`config.mk`:
```
export PLATFORM = asap7
export DESIGN_NAME = i2c_target
export DESIGN_NICKNAME = d
export VERILOG_FILES = /design/src/rtl/i2c_target.sv
export SDC_FILE = /design/constraint.sdc
export NUM_CORES = 1
export LEC_CHECK = 0
export BUFFER_PORTS_ARGS = -buffer_cell BUFx2_ASAP7_75t_R
export CAP_MARGIN = 20
export CELL_PAD_IN_SITES_DETAIL_PLACEMENT = 0
export CELL_PAD_IN_SITES_GLOBAL_PLACEMENT = 1
export CORE_MARGIN = 1.5
export CORE_UTILIZATION = 47
export CORNER = WC
export DETAILED_ROUTE_END_ITERATION = 8
export PLACE_DENSITY = 0.91
export SYNTH_ARGS = -nofsm -noshare
export SYNTH_HDL_FRONTEND = slang
export SYNTH_SLANG_ARGS = --single-unit
```
`constraint.sdc`:
```
# times in ps, capacitances in fF
create_clock -name wb_clk_i -period 635 [get_ports wb_clk_i]
set_clock_uncertainty 10 [all_clocks]
set_input_delay 31.75 -clock wb_clk_i [delete_from_list [all_inputs] [get_ports wb_clk_i]]
set_output_delay 31.75 -clock wb_clk_i [all_outputs]
set_load 1 [all_outputs]
```
`src/rtl/i2c_target.sv`:
```
// I2C target with an 8 x 8-bit register bank and an auto-incrementing register pointer.
// Pads are synchronized; every protocol decision uses the synchronized SCL/SDA.
module i2c_target #(
  parameter logic [6:0] TARGET_ADDR = 7'h42
) (
  input  logic        wb_clk_i,
  input  logic        wb_rst_ni,
  input  logic        scl_i,
  input  logic        sda_i,
  output logic        sda_o,
  output logic        sda_oen_o,
  output logic [63:0] regs_o,
  output logic        wr_o,
  output logic [2:0]  wr_addr_o,
  output logic        busy_o
);

  typedef enum logic [3:0] {
    IDLE, ADDR, ADDR_ACK, PTR, PTR_ACK, WDATA, WDATA_ACK, RDATA, RDATA_ACK
  } state_e;

  state_e          state_q, state_d;
  logic [2:0]      scl_sync_q, scl_sync_d, sda_sync_q, sda_sync_d;
  logic [3:0]      cnt_q, cnt_d;
  logic [7:0]      shift_q, shift_d;
  logic [2:0]      ptr_q, ptr_d;
  logic [7:0][7:0] regs_q, regs_d;
  logic            oen_q, oen_d;
  logic            wr_q, wr_d;
  logic [2:0]      wr_addr_q, wr_addr_d;

  logic       scl, sda, scl_rise, scl_fall, start_det, stop_det;
  logic [7:0] rx_byte;

  // Stage [1] is the synchronized level, stage [2] its one-cycle-old copy.
  assign scl       = scl_sync_q[1];
  assign sda       = sda_sync_q[1];
  assign scl_rise  = scl & ~scl_sync_q[2];
  assign scl_fall  = ~scl & scl_sync_q[2];
  assign start_det = scl & scl_sync_q[2] & sda_sync_q[2] & ~sda;
  assign stop_det  = scl & scl_sync_q[2] & ~sda_sync_q[2] & sda;
  assign rx_byte   = {shift_q[6:0], sda};

  always_ff @(posedge wb_clk_i or negedge wb_rst_ni) begin
    if (!wb_rst_ni) begin
      state_q    <= IDLE;
      scl_sync_q <= '1;
      sda_sync_q <= '1;
      cnt_q      <= '0;
      shift_q    <= '0;
      ptr_q      <= '0;
      regs_q     <= '0;
      oen_q      <= 1'b1;
      wr_q       <= 1'b0;
      wr_addr_q  <= '0;
    end else begin
      state_q    <= state_d;
      scl_sync_q <= scl_sync_d;
      sda_sync_q <= sda_sync_d;
      cnt_q      <= cnt_d;
      shift_q    <= shift_d;
      ptr_q      <= ptr_d;
      regs_q     <= regs_d;
      oen_q      <= oen_d;
      wr_q       <= wr_d;
      wr_addr_q  <= wr_addr_d;
    end
  end

  always_comb begin
    scl_sync_d = {scl_sync_q[1:0], scl_i};
    sda_sync_d = {sda_sync_q[1:0], sda_i};
    state_d    = state_q;
    cnt_d      = cnt_q;
    shift_d    = shift_q;
    ptr_d      = ptr_q;
    regs_d     = regs_q;
    oen_d      = oen_q;
    wr_d       = 1'b0;
    wr_addr_d  = wr_addr_q;
    if (start_det) begin
      state_d = ADDR;
      cnt_d   = '0;
      oen_d   = 1'b1;
    end else if (stop_det) begin
      state_d = IDLE;
      oen_d   = 1'b1;
    end else begin
      unique case (state_q)
        IDLE: ;
        ADDR, PTR, WDATA: if (scl_rise) begin
          shift_d = rx_byte;
          cnt_d   = cnt_q + 4'd1;
          if (cnt_q == 4'd7) begin
            cnt_d = '0;
            if (state_q == ADDR) begin
              state_d = (rx_byte[7:1] == TARGET_ADDR) ? ADDR_ACK : IDLE;
            end else if (state_q == PTR) begin
              ptr_d   = rx_byte[2:0];
              state_d = PTR_ACK;
            end else begin
              regs_d[ptr_q] = rx_byte;
              wr_d          = 1'b1;
              wr_addr_d     = ptr_q;
              ptr_d         = ptr_q + 3'd1;
              state_d       = WDATA_ACK;
            end
          end
        end
        // First SCL fall of an ACK slot pulls SDA low, the second one ends the slot.
        ADDR_ACK, PTR_ACK, WDATA_ACK: if (scl_fall) begin
          if (oen_q) begin
            oen_d = 1'b0;
          end else if (state_q == ADDR_ACK && shift_q[0]) begin
            shift_d = regs_q[ptr_q];
            oen_d   = regs_q[ptr_q][7];
            ptr_d   = ptr_q + 3'd1;
            cnt_d   = '0;
            state_d = RDATA;
          end else begin
            oen_d   = 1'b1;
            state_d = (state_q == ADDR_ACK) ? PTR : WDATA;
          end
        end
        // cnt counts bits already sampled by the controller; a fall at 0 follows a read ACK.
        RDATA: begin
          if (scl_rise && cnt_q != 4'd8) begin
            cnt_d = cnt_q + 4'd1;
          end else if (scl_fall) begin
            if (cnt_q == 4'd0) begin
              oen_d = shift_q[7];
            end else if (cnt_q == 4'd8) begin
              oen_d   = 1'b1;
              cnt_d   = '0;
              state_d = RDATA_ACK;
            end else begin
              shift_d = {shift_q[6:0], 1'b0};
              oen_d   = shift_q[6];
            end
          end
        end
        RDATA_ACK: if (scl_rise) begin
          if (sda) begin
            state_d = IDLE;
          end else begin
            shift_d = regs_q[ptr_q];
            ptr_d   = ptr_q + 3'd1;
            cnt_d   = '0;
            state_d = RDATA;
          end
        end
        default: state_d = IDLE;
      endcase
    end
  end

  // START/STOP release the bus in the very cycle they are detected.
  always_comb begin
    sda_o     = 1'b0;
    sda_oen_o = oen_q | start_det | stop_det;
    busy_o    = !(state_q inside {IDLE, ADDR});
    regs_o    = regs_q;
    wr_o      = wr_q;
    wr_addr_o = wr_addr_q;
  end

endmodule
```
==> summary.txt, run 1 <==
Clock tree
  – Sink Count: 94
  – Root Driver: BUFx4
  – # H-tree levels: 3
  – Clock Pin Slew Worst Setup and Hold Paths: between 30 and 40 ps
  – CTS tree: done
  – Post-CTS setup buffer count: 0
  – Clock latency on the worst-skew pair: approximately 98 ps
  – CTS buffer count: 9
  – Max Root-Sink Buffers: 2

Synthesis
  – Synth cell types: 40
  – Ys Warns: 1
  – Syn Std Cell Area: 82.13 sq um
  – Avg Inst Size Synth: 0.1340 sq um
  – Seq cells post-synth: 94
  – Post-synthesis simple-gate area fraction: between 20% and 30%
  – Largest family of logic cells by synthesized area: compound AO/OA/AOI/OAI gates
  – Post-synthesis share of cell area spent on xor and xnor gates: 0.3906%
  – Register area share after synthesis: 43.39%
  – Async SR Flop Fraction: 100.0%
  – Compound-Gate Fraction of Synth Area: between 20% and 30%
  – Adder-cell share of the synthesized area: 0%
  – Cell count after synthesis: 613
  – Prevailing post-synth register cell: DFFASRHQNx1

Placement
  – I/O Buffers: 73
  – Hpwl dp: approximately 1400 um
  – RePlAce Congestion: around 0.59

Die
  – Die area: ~260 sq um
  – Die W: ~16 um
  – Site Rows: 48
  – Initial cell density of the core: 48.10%
  – Die H: 16.22 um
  – Core area: 170.8 sq um
  – Io pins: 75

Setup path
  – Worst setup path startpoint: state_q[1]$_DFFE_PN0P_
  – Req. time, crit path: 692 ps
  – Startpoint types: flip-flop
  – Critical Path AT: roughly 630 ps
  – Worst r2r src: state_q[1]$_DFFE_PN0P_
  – Critical Path Sink Type: flip-flop
  – CP max FO: 16
  – Setup CP Type: reg -> reg

Timing
  – Final min period: 571.4 ps
  – Worst Tran Pin Value: between 200 and 250 ps
  – Max-slew violation count: 0
  – Fmax: 1.750 GHz
  – # setup viols final: 0
  – Max transition margin: 32.22%
  – Period utilization: 89.99%
  – Hold Vio Cnt, Final: 0
  – RSZ-0062 raised after global routing: no
  – Final TNS setup: 0 ps

Status
  – Status: complete, no violations

Min path
  – Hold Crit Class: in -> reg
  – Hold path startpoint: sda_i

Detailed routing
  – DRC Markers: 0
  – Via density per instance: 7.200
  – Number of vias in the routed layout: between 6000 and 7000
  – Final wirelength: 1908 um
  – WL/cell: 2.181 um
  – Iteration-0 DRC Markers: 159
  – Final ANT Viol Nets: 0
  – DRT Pass-1 Iters: 4

Finish
  – Fraction of layout cells with a size suffix above 1: between 30% and 40%
  – ANT cells: 0
  – Area grow syn2layout: 14.20%
  – Register area: 35.63 sq um
  – Fill cells: 918
  – Area of the multi-input gates: between 30 and 40 sq um
  – Layout Nets: 779

Power and ir drop
  – IR drop worst, VDD: 2111 uV
  – Pwr per Cell Area: about 6000 nW/um^2
  – Total power: 548.6 uW
  – LEAKAGE: 1.035 uW

Job
  – Max_cap viols: 0

GRT
  – Vias in the first global route: around 5500
  – Total track usage: 8.814%
  – Largest net degree at the start of global routing: 48
  – Grt ovf: 0
  – First-pass GRT wire length: 2949 um
==> critical path, cell delays in order, from the launching register on <==
cell         delay, ps
DFFASRHQNx1        147
NAND2x1             34
OR5x1              131
OR3x1              133
NAND2x1             40
OA21x2              38
==> cell usage in the layout, fill, tap and decap left out, drive strengths merged, types with 2 or more instances in the layout <==
cell type,netlist,final
BUF,46,116
INV,99,102
DFFASRHQN,94,94
TIEHI,1,94
NAND2,80,80
OA21,76,76
AO21,36,36
OR3,24,24
OR2,20,20
AND2,18,18
OA211,18,18
NOR2,17,17
AND3,11,11
AOI21,11,11
AO32,10,10
OA22,7,7
OR4,7,7
AND4,6,6
AO22,4,4
AOI211,4,4
OAI21,4,4
OR5,3,3
AND5,3,3
OA222,2,2
AO211,2,2
NOR3,2,2
==> routing by layer <==
layer	track usage, %	vias up	share of wire (%)	wire length [um]
M7	0	-	0	0
M6	0	0	0	0
M5	2.709	0	3.2	62
M4	2.574	74	12	227
M3	17.45	495	49	936
M2	20.31	3480	36	681
M1	-	2251	-	-
==> final timing paths <==
path / to / slack (ps) / cells after the start
max: regs_o[0]$_DFFE_PN0P_ / 64 / 5
min: sda_sync_q[0]$_DFF_PN1_ / 26 / 5
max reg2reg: regs_o[0]$_DFFE_PN0P_ / 64 / 5
min reg2reg: sda_sync_q[1]$_DFF_PN1_ / 57 / 1
max in group asynchronous: ptr_q[0]$_DFFE_PN0P_ / 513 / 5
min in group asynchronous: state_q[0]$_DFFE_PN0P_ / 30 / 5
==> synthesized netlist by cell type, types with 2 or more instances <==
| cell | number | area share [%] |
|---|---|---|
| AOI21x1 | 11 | 1.6 |
| OA222x2 | 2 | 0.43 |
| NAND2x1 | 80 | 8.5 |
| OR4x1 | 7 | 0.87 |
| OAI21x1 | 4 | 0.57 |
| AND3x1 | 11 | 1.2 |
| AND5x1 | 3 | 0.43 |
| AO22x1 | 4 | 0.64 |
| OA22x2 | 7 | 1.2 |
| AO211x2 | 2 | 0.57 |
| AOI211x1 | 4 | 0.85 |
| INVx2 | 3 | 0.21 |
| DFFASRHQNx1 | 94 | 43 |
| BUFx6f | 12 | 2.1 |
| INVx1 | 94 | 5.0 |
| OA21x2 | 76 | 9.4 |
| AO21x1 | 36 | 3.8 |
| NOR2x1 | 17 | 1.8 |
| AO32x1 | 10 | 1.4 |
| BUFx3 | 10 | 1.1 |
| AND2x2 | 18 | 1.9 |
| OR3x1 | 24 | 2.6 |
| BUFx2 | 23 | 2.0 |
| OR2x2 | 20 | 2.1 |
| INVx3 | 2 | 0.18 |
| AND4x1 | 6 | 0.75 |
| OR5x1 | 3 | 0.43 |
| OA211x2 | 18 | 2.6 |
==> state kept, by name (all words and copies together) (netlist names) <==
register,flops
wr_o,1
scl_sync_q,3
ptr_q,3
regs_o,64
sda_sync_q,3
cnt_q,4
shift_q,8
state_q,4
wr_addr_o,3
oen_q,1
==> cell families (layout without fill, tap and decap cells) <==
| kind of cell | Yosys count | in the layout |
|---|---|---|
| xor+xnor | 2 | 2 |
| simple gates | 192 | 192 |
| other cells | 2 | 95 |
| buf+inv | 145 | 218 |
| flops | 94 | 94 |
| compound gates | 178 | 178 |
==> power breakdown <==
group | switching [uW] | internal (uW) | leakage [uW]
registers | 22.5 | 125 | 0.187
logic | 181 | 145 | 0.824
clock network | 44.6 | 29.2 | 0.0245
total | 248 | 299 | 1.04
==> timing repair <==
action	in CTS	in global routing
endpoints found under the setup margin	0	0
hold buffers	13	0
hold endpoints to repair	57	0
==> final cells by class <==
type | count | area share (%)
multi-input combinational | 372 | 40.04
inverter | 99 | 4.726
sequential | 94 | 37.99
clock buffer | 12 | 1.352
clock inverter | 3 | 0.2487
timing repair buffer | 104 | 8.223
tap | 96 | 2.985
tie | 95 | 4.430
==> stage by stage <==
stage / util, % / setup WS, ps / cell area [sq um] / cells / hold slack (ps)
2_1_floorplan: - / 132.9 / 86.20 / 706 / -21.09
3_3_place_gp: 53.45 / 90.00 / 91.27 / 847 / 28.80
3_5_place_dp: 53.45 / 79.17 / 91.27 / 847 / 28.68
4_1_cts: 54.93 / 72.00 / 93.79 / 875 / 21.21
5_1_grt: 54.93 / 45.77 / 93.79 / 875 / 17.37
6_report: 54.93 / 63.56 / 93.79 / 875 / 25.71
No activity file was read; power rests on OpenSTA's default activity.
==> run 2, diff against run 1 <==
--- a/config.mk
+++ b/config.mk
@@ -10,10 +10,11 @@
 export CELL_PAD_IN_SITES_DETAIL_PLACEMENT = 0
 export CELL_PAD_IN_SITES_GLOBAL_PLACEMENT = 1
 export CORE_MARGIN = 1.5
-export CORE_UTILIZATION = 47
+export CORE_UTILIZATION = 51
 export CORNER = WC
 export DETAILED_ROUTE_END_ITERATION = 8
-export PLACE_DENSITY = 0.91
+export MAX_ROUTING_LAYER = M5
+export PLACE_DENSITY = 0.95
 export SYNTH_ARGS = -nofsm -noshare
 export SYNTH_HDL_FRONTEND = slang
 export SYNTH_SLANG_ARGS = --single-unit
==> constraint.sdc (replaced) <==
# times in ps, capacitances in fF
create_clock -name wb_clk_i -period 680 [get_ports wb_clk_i]
set_clock_uncertainty 10 [all_clocks]
set_input_delay 34 -clock wb_clk_i [delete_from_list [all_inputs] [get_ports wb_clk_i]]
set_output_delay 34 -clock wb_clk_i [all_outputs]
set_load 1 [all_outputs]
==> run 2 against run 1 <==
Net effect:
- non-clock buffer count decreased by 5
- via count decreased by 0.92%
- routed wire length about the same
- fmax decreased by 2.3%
- clock power decreased by 1%
- cell area decreased by 0.42%
- register-to-register slack improved by 32 ps
- sequential power decreased by 3%
- hold slack improved by 4.1 ps
- first-iteration DRC count increased by 19%
- highest routed layer unchanged
==> summary.txt, run 2 (same netlist as run 1, synthesis figures left out) <==
Detailed routing
  – Final ANT Viol Nets: 0 (unchanged)
  – Number of vias in the routed layout: 6242 (was 6300)
  – Via density per instance: 7.208 (was 7.200)
  – Final wirelength: 1907 um (was 1908 um)
  – DRT Pass-1 Iters: 4 (unchanged)
  – DRC Markers: 0 (unchanged)
  – WL/cell: 2.202 um (was 2.181 um)
  – Iteration-0 DRC Markers: 190 (was 159)

Die
  – Die H: 15.69 um (was 16.22 um)
  – Initial cell density of the core: 52.33% (was 48.10%)
  – Die W: 15.69 um (was 16.22 um)
  – Io pins: 75 (unchanged)
  – Site Rows: 46 (was 48)
  – Die area: 246.2 sq um (was 263.1 sq um)
  – Core area: 156.9 sq um (was 170.8 sq um)

Setup path
  – Startpoint types: flip-flop (unchanged)
  – Worst Path Buf+Inv: 1 (was 0)
  – CP max FO: 16 (unchanged)
  – Worst flop-to-flop path endpoint: regs_o[11]$_DFFE_PN0P_ (was regs_o[0]$_DFFE_PN0P_)
  – R2R cell count: 6 (was 5)
  – Cell family with most CP delay: simple AND/OR/NAND/NOR gates (unchanged)
  – Critical Path Sink Type: flip-flop (unchanged)
  – Req. time, crit path: 740 ps (was 692 ps)
  – Worst r2r src: scl_sync_q[1]$_DFF_PN1_ (was state_q[1]$_DFFE_PN0P_)
  – Most used cell, CP: NAND2x1 (unchanged)
  – Slowest cell on the critical path: OR3x1 (was DFFASRHQNx1)
  – Setup CP Type: reg -> reg (unchanged)
  – R2R setup slack: 95 ps (was 64 ps)
  – Critical Path, Cell by Cell: INVx2 > NAND2x1 > OR5x1 > OR3x1 > NAND2x1 > OA21x2 (was NAND2x1 > OR5x1 > OR3x1 > NAND2x1 > OA21x2)
  – Critical Path AT: 645 ps (was 628 ps)
  – Crit path largest cell delay: 135 ps (was 147 ps)

Clock tree
  – Sink Count: 94 (unchanged)
  – Clock latency on the worst-skew pair: 97 ps (was 98 ps)
  – Max Root-Sink Buffers: 2 (unchanged)
  – CTS buffer count: 9 (unchanged)
  – CTS tree: done (unchanged)
  – Clock Pin Slew Worst Setup and Hold Paths: 42 ps (was 39 ps)
  – # H-tree levels: 3 (unchanged)
  – Cts hold-fix bufs: 13 (unchanged)
  – Root Driver: BUFx4 (unchanged)
  – Post-CTS setup buffer count: 0 (unchanged)

Power and ir drop
  – Pwr per Cell Area: 5483 nW/um^2 (was 5849 nW/um^2)
  – LEAKAGE: 1.032 uW (was 1.035 uW)
  – IR drop worst, VDD: 2131 uV (was 2111 uV)

Finish
  – Final Cell Area: 93.40 sq um (was 93.79 sq um)
  – Commonest non-fill, non-tap cell in the layout: BUFx2 (unchanged)
  – Leading cell types in the layout, fill and taps excluded: 99 x BUFx2, 94 x INVx1, 94 x DFFASRHQNx1, 94 x TIEHIx1, 80 x NAND2x1 (was 102 x BUFx2, 94 x INVx1, 94 x DFFASRHQNx1, 94 x TIEHIx1, 80 x NAND2x1)
  – Layout Cells excl Fill: 866 (was 875)
  – ANT cells: 0 (unchanged)
  – Layout Nets: 774 (was 779)
  – Area grow syn2layout: 13.72% (was 14.20%)
  – Max FFs per register: 64 (unchanged)
  – Fraction of layout cells with a size suffix above 1: 34.63% (was 35.04%)

Min path
  – Hold Crit Class: in -> reg (unchanged)
  – Worst hold path stage count: 5 (unchanged)
  – Hold path startpoint: scl_i (was sda_i)
  – Hold EP: scl_sync_q[0]$_DFF_PN1_ (was sda_sync_q[0]$_DFF_PN1_)

Timing
  – Max-slew violation count: 0 (unchanged)
  – # setup viols final: 0 (unchanged)
  – Worst Tran Pin Value: 217.2 ps (was 216.9 ps)
  – Fmax: 1.710 GHz (was 1.750 GHz)
  – Max transition margin: 32.13% (was 32.22%)
  – Final min period: 584.9 ps (was 571.4 ps)
  – RSZ-0062 raised after global routing: no (unchanged)
  – Period utilization: 86.02% (was 89.99%)
  – Final TNS setup: 0 ps (unchanged)
  – Hold Vio Cnt, Final: 0 (unchanged)

Placement
  – I/O Buffers: 73 (unchanged)
  – Hpwl dp: 1369 um (was 1376 um)
  – RePlAce Congestion: 0.6020 (was 0.5863)
  – Placed cell count: 838 (was 847)
  – DP Area: 90.76 sq um (was 91.27 sq um)

GRT
  – Total track usage: 12.27% (was 8.814%)
  – Largest net degree at the start of global routing: 41 (was 48)
  – Grt ovf: 0 (unchanged)
  – First-pass GRT wire length: 2960 um (was 2949 um)
  – Vias in the first global route: 5671 (was 5494)

Status
  – Status: complete, no violations (unchanged)

Job
  – Max_cap viols: 0 (unchanged)
run 2: cell types whose count changed in the layout (fill, tap and decap cells not counted), sizes merged:
cell,previous run,this run
BUF,116,112
INV,102,101
run 2: area by class of cell:
type | count | area (sq um)
inverters | 99 | 4.432
multi-input cells | 372 | 37.56
well taps | 92 | 2.683
flip-flops and latches | 94 | 35.63
clock inverters | 2 | 0.2041
repair buffers | 99 | 7.319
tie cells | 95 | 4.155
fillers | 884 | 63.54
clock buffers | 13 | 1.414
run 2: worst reg2reg max path, stage delays in order (launching register included):
cell         delay [ps]
DFFASRHQNx1         131
INVx2                36
NAND2x1              27
OR5x1               133
OR3x1               137
NAND2x1              45
OA21x2               39
run 2: metal layers:
| layer | share of wire (%) | routed length [um] | GRT usage, % | up-vias |
|---|---|---|---|---|
| M1 | - | - | - | 2242 |
| M2 | 36 | 678 | 21.78 | 3457 |
| M3 | 50 | 961 | 19.34 | 487 |
| M4 | 11 | 205 | 1.868 | 56 |
| M5 | 3.3 | 63 | 2.843 | 0 |
| M6 | 0 | 0 | - | 0 |
| M7 | 0 | 0 | - | - |
run 2: how the worst max path moves through the flow:
stage / startpoint / endpoint / slack [ps] / cells past startpoint
floorplan: scl_sync_q[1]$_DFF_PN1_ / regs_o[38]$_DFFE_PN0P_ / 178 / 9
global placement: scl_sync_q[1]$_DFF_PN1_ / regs_o[37]$_DFFE_PN0P_ / 117 / 6
detailed placement: scl_sync_q[1]$_DFF_PN1_ / regs_o[11]$_DFFE_PN0P_ / 109 / 6
CTS: scl_sync_q[1]$_DFF_PN1_ / regs_o[54]$_DFFE_PN0P_ / 105 / 6
global route: state_q[3]$_DFFE_PN0P_ / regs_o[58]$_DFFE_PN0P_ / 83 / 5
finish: scl_sync_q[1]$_DFF_PN1_ / regs_o[11]$_DFFE_PN0P_ / 95 / 6
run 2: per-stage QoR:
step	setup WS (ps)	hold WS [ps]	utilization, %	power (uW)
after floorplan	177.9	-18.84	-	404.6
after global placement	117.1	30.96	57.83	433.1
after detailed placement	108.8	30.93	57.83	436.6
after CTS	104.8	23.13	59.51	508.9
after global routing	82.54	22.05	59.51	530.5
final	95.09	29.80	59.51	512.1
run 2: power by group:
group	internal, uW	leakage [uW]	switching (uW)
Clock	30.2	0.0269	42.6
Sequential	117	0.187	26.3
Combinational	132	0.818	163
==> run 3, diff against run 2 <==
--- a/config.mk
+++ b/config.mk
@@ -5,7 +5,7 @@
 export SDC_FILE = /design/constraint.sdc
 export NUM_CORES = 1
 export LEC_CHECK = 0
-export BUFFER_PORTS_ARGS = -buffer_cell BUFx2_ASAP7_75t_R
+export BUFFER_PORTS_ARGS = -buffer_cell BUFx4_ASAP7_75t_R
 export CAP_MARGIN = 20
 export CELL_PAD_IN_SITES_DETAIL_PLACEMENT = 0
 export CELL_PAD_IN_SITES_GLOBAL_PLACEMENT = 1
==> run 3 against run 2 <==
Net effect:
- clock power rose by 3.2%
- register-to-register slack better by 3 ps
- via count shrank 1.9%
- combinational power hardly changed
- utilization grew 1.2 points
- sequential cell count unchanged
- largest power group unchanged
- die area stayed put
- fmax up 0.45%
- worst setup slack improved by 2.6 ps
- cell area up 2.1%
- sequential share of layout area is 0.77 points lower
- count of clock-buffer cells in the layout did not move
==> summary.txt, run 3 (same netlist as run 1, synthesis figures left out) <==
Status
  – Status: complete, no violations (unchanged)

GRT
  – Grt ovf: 0 (unchanged)
  – M2 usage: 21.35% (was 21.78%)
  – Busiest layer in global routing: M2 (unchanged)
  – GRT M3 Usage: 19.24% (was 19.34%)
  – Largest net degree at the start of global routing: 46 (was 41)
  – Total track usage: 12.23% (was 12.27%)
  – First-pass GRT wire length: 2947 um (was 2960 um)
  – Global routing M4 resource utilization: 2.587% (was 1.868%)
  – Vias in the first global route: 5658 (was 5671)

Detailed routing
  – DRC Markers: 0 (unchanged)
  – Via density per instance: 7.107 (was 7.208)
  – M2 WL: 666 um (was 678 um)
  – Final wirelength: 1887 um (was 1907 um)
  – Final ANT Viol Nets: 0 (unchanged)
  – WL M4: 208 um (was 205 um)
  – WL/cell: 2.189 um (was 2.202 um)
  – DRT Pass-1 Iters: 4 (unchanged)
  – Iteration-0 DRC Markers: 186 (was 190)
  – Routed wl M3: 949 um (was 961 um)
  – Number of vias in the routed layout: 6126 (was 6242)

Power and ir drop
  – Pwr per Cell Area: 5447 nW/um^2 (was 5483 nW/um^2)
  – IR drop worst, VDD: 2174 uV (was 2131 uV)
  – LEAKAGE: 1.162 uW (was 1.032 uW)
  – Total power: 519.2 uW (was 512.1 uW)

Timing
  – Max transition margin: 28.66% (was 32.13%)
  – Final min period: 582.3 ps (was 584.9 ps)
  – Worst Tran Pin Value: 228.3 ps (was 217.2 ps)
  – Fmax: 1.717 GHz (was 1.710 GHz)
  – RSZ-0062 raised after global routing: no (unchanged)
  – Max-slew violation count: 0 (unchanged)
  – # setup viols final: 0 (unchanged)
  – Period utilization: 85.63% (was 86.02%)
  – Hold Vio Cnt, Final: 0 (unchanged)
  – Final TNS setup: 0 ps (unchanged)

Placement
  – RePlAce Congestion: 0.5983 (was 0.6020)
  – Hpwl dp: 1357 um (was 1369 um)
  – I/O Buffers: 73 (unchanged)

Die
  – Die area: 246.2 sq um (unchanged)
  – Core area: 156.9 sq um (unchanged)
  – Site Rows: 46 (unchanged)
  – Initial cell density of the core: 52.33% (unchanged)
  – Io pins: 75 (unchanged)
  – Die H: 15.69 um (unchanged)
  – Die W: 15.69 um (unchanged)

Setup path
  – Req. time, crit path: 739 ps (was 740 ps)
  – R2R setup slack: 98 ps (was 95 ps)
  – Startpoint types: flip-flop (unchanged)
  – Most used cell, CP: NAND2x1 (unchanged)
  – Slowest cell on the critical path: OR3x1 (unchanged)
  – Critical Path AT: 641 ps (was 645 ps)
  – Critical Path Sink Type: flip-flop (unchanged)
  – Crit path largest cell delay: 135 ps (about the same)
  – Critical Path, Cell by Cell: INVx2 > NAND2x1 > OR5x1 > OR3x1 > NAND2x1 > OA21x2 (unchanged)
  – CP max FO: 16 (unchanged)
  – Setup CP Type: reg -> reg (unchanged)

Finish
  – Finished Core Util: 60.74% (was 59.51%)
  – Leading cell types in the layout, fill and taps excluded: 94 x INVx1, 94 x DFFASRHQNx1, 94 x TIEHIx1 (was 99 x BUFx2, 94 x INVx1, 94 x DFFASRHQNx1, 94 x TIEHIx1, 80 x NAND2x1)
  – Layout Nets: 770 (was 774)
  – Area grow syn2layout: 16.07% (was 13.72%)
  – Fraction of layout cells with a size suffix above 1: 34.29% (was 34.63%)
  – ANT cells: 0 (unchanged)
  – Max FFs per register: 64 (unchanged)

Clock tree
  – Post-CTS setup buffer count: 0 (unchanged)
  – Max Root-Sink Buffers: 2 (unchanged)
  – Clock latency on the worst-skew pair: 98 ps (was 97 ps)
  – Sink Count: 94 (unchanged)
  – CTS buffer count: 9 (unchanged)
  – # H-tree levels: 3 (unchanged)
  – Root Driver: BUFx4 (unchanged)
  – Clock Pin Slew Worst Setup and Hold Paths: 39 ps (was 42 ps)
  – CTS tree: done (unchanged)

Job
  – Max_cap viols: 0 (unchanged)

Min path
  – Hold Crit Class: in -> reg (unchanged)
-- run 3: cell count changes in the layout (fill, tap and decap cells not counted), sizes merged --
cell / before / now
BUF: 112 / 108
-- run 3: worst max-delay path, delay by kind of cell, from the launching register on --
kind                   cells  cell delay (ps)
AND/OR/NAND/NOR            4              336
flip-flops                 1              131
AO/OA/AOI/OAI              1               39
buffers and inverters      1               36
-- run 3: report_power, final --
| group | switching, uW | internal, uW | leakage, uW |
|---|---|---|---|
| registers | 27.4 | 117 | 0.187 |
| clock network | 41.6 | 33.5 | 0.0295 |
| logic | 161 | 137 | 0.946 |
| total | 230 | 288 | 1.16 |
-- run 3: metal layers --
| metal | up-vias | share of wire, % |
|---|---|---|
| M6 | 0 | 0 |
| M3 | 488 | 50 |
| M4 | 52 | 11 |
| M1 | 2233 | - |
| M7 | - | 0 |
| M2 | 3353 | 35 |
| M5 | 0 | 3.3 |
-- run 3: area by class of cell --
type	count	area (sq um)
clock buffer	13	1.545
clock inverter	2	0.1750
fill	854	61.62
inverter	99	4.432
multi-input combinational	372	37.56
sequential	94	35.63
tap	92	2.683
tie	95	4.155
timing repair buffer	95	9.142
-- run 3: path summary, 6_finish.rpt --
check                                        start                      end  cells past startpoint
setup / recovery           scl_sync_q[1]$_DFF_PN1_    regs_o[4]$_DFFE_PN0P_                      6
hold / removal                               scl_i  scl_sync_q[0]$_DFF_PN1_                      4
setup reg to reg           scl_sync_q[1]$_DFF_PN1_    regs_o[4]$_DFFE_PN0P_                      6
hold reg to reg            sda_sync_q[0]$_DFF_PN1_  sda_sync_q[1]$_DFF_PN1_                      1
max in group asynchronous                wb_rst_ni   regs_o[27]$_DFFE_PN0P_                      5
min in group asynchronous                wb_rst_ni    regs_o[2]$_DFFE_PN0P_                      5
-- run 3: what timing repair did --
item / 4_1_cts / 5_1_grt
hold buffers: 11 / 0
hold endpoints to repair: 51 / 0
endpoints found under the setup margin: 0 / 0
-- run 3: per-stage QoR --
step | std cells | cell area [sq um] | hold WS (ps) | setup WS (ps)
6_report | 862 | 95.32 | 13.98 | 97.73
5_1_grt | 862 | 95.32 | 8.881 | 76.43
4_1_cts | 862 | 95.32 | 9.391 | 101.4
3_5_place_dp | 836 | 92.73 | 42.74 | 107.6
3_3_place_gp | 836 | 92.73 | 42.58 | 116.6
2_1_floorplan | 706 | 86.20 | -18.84 | 177.9
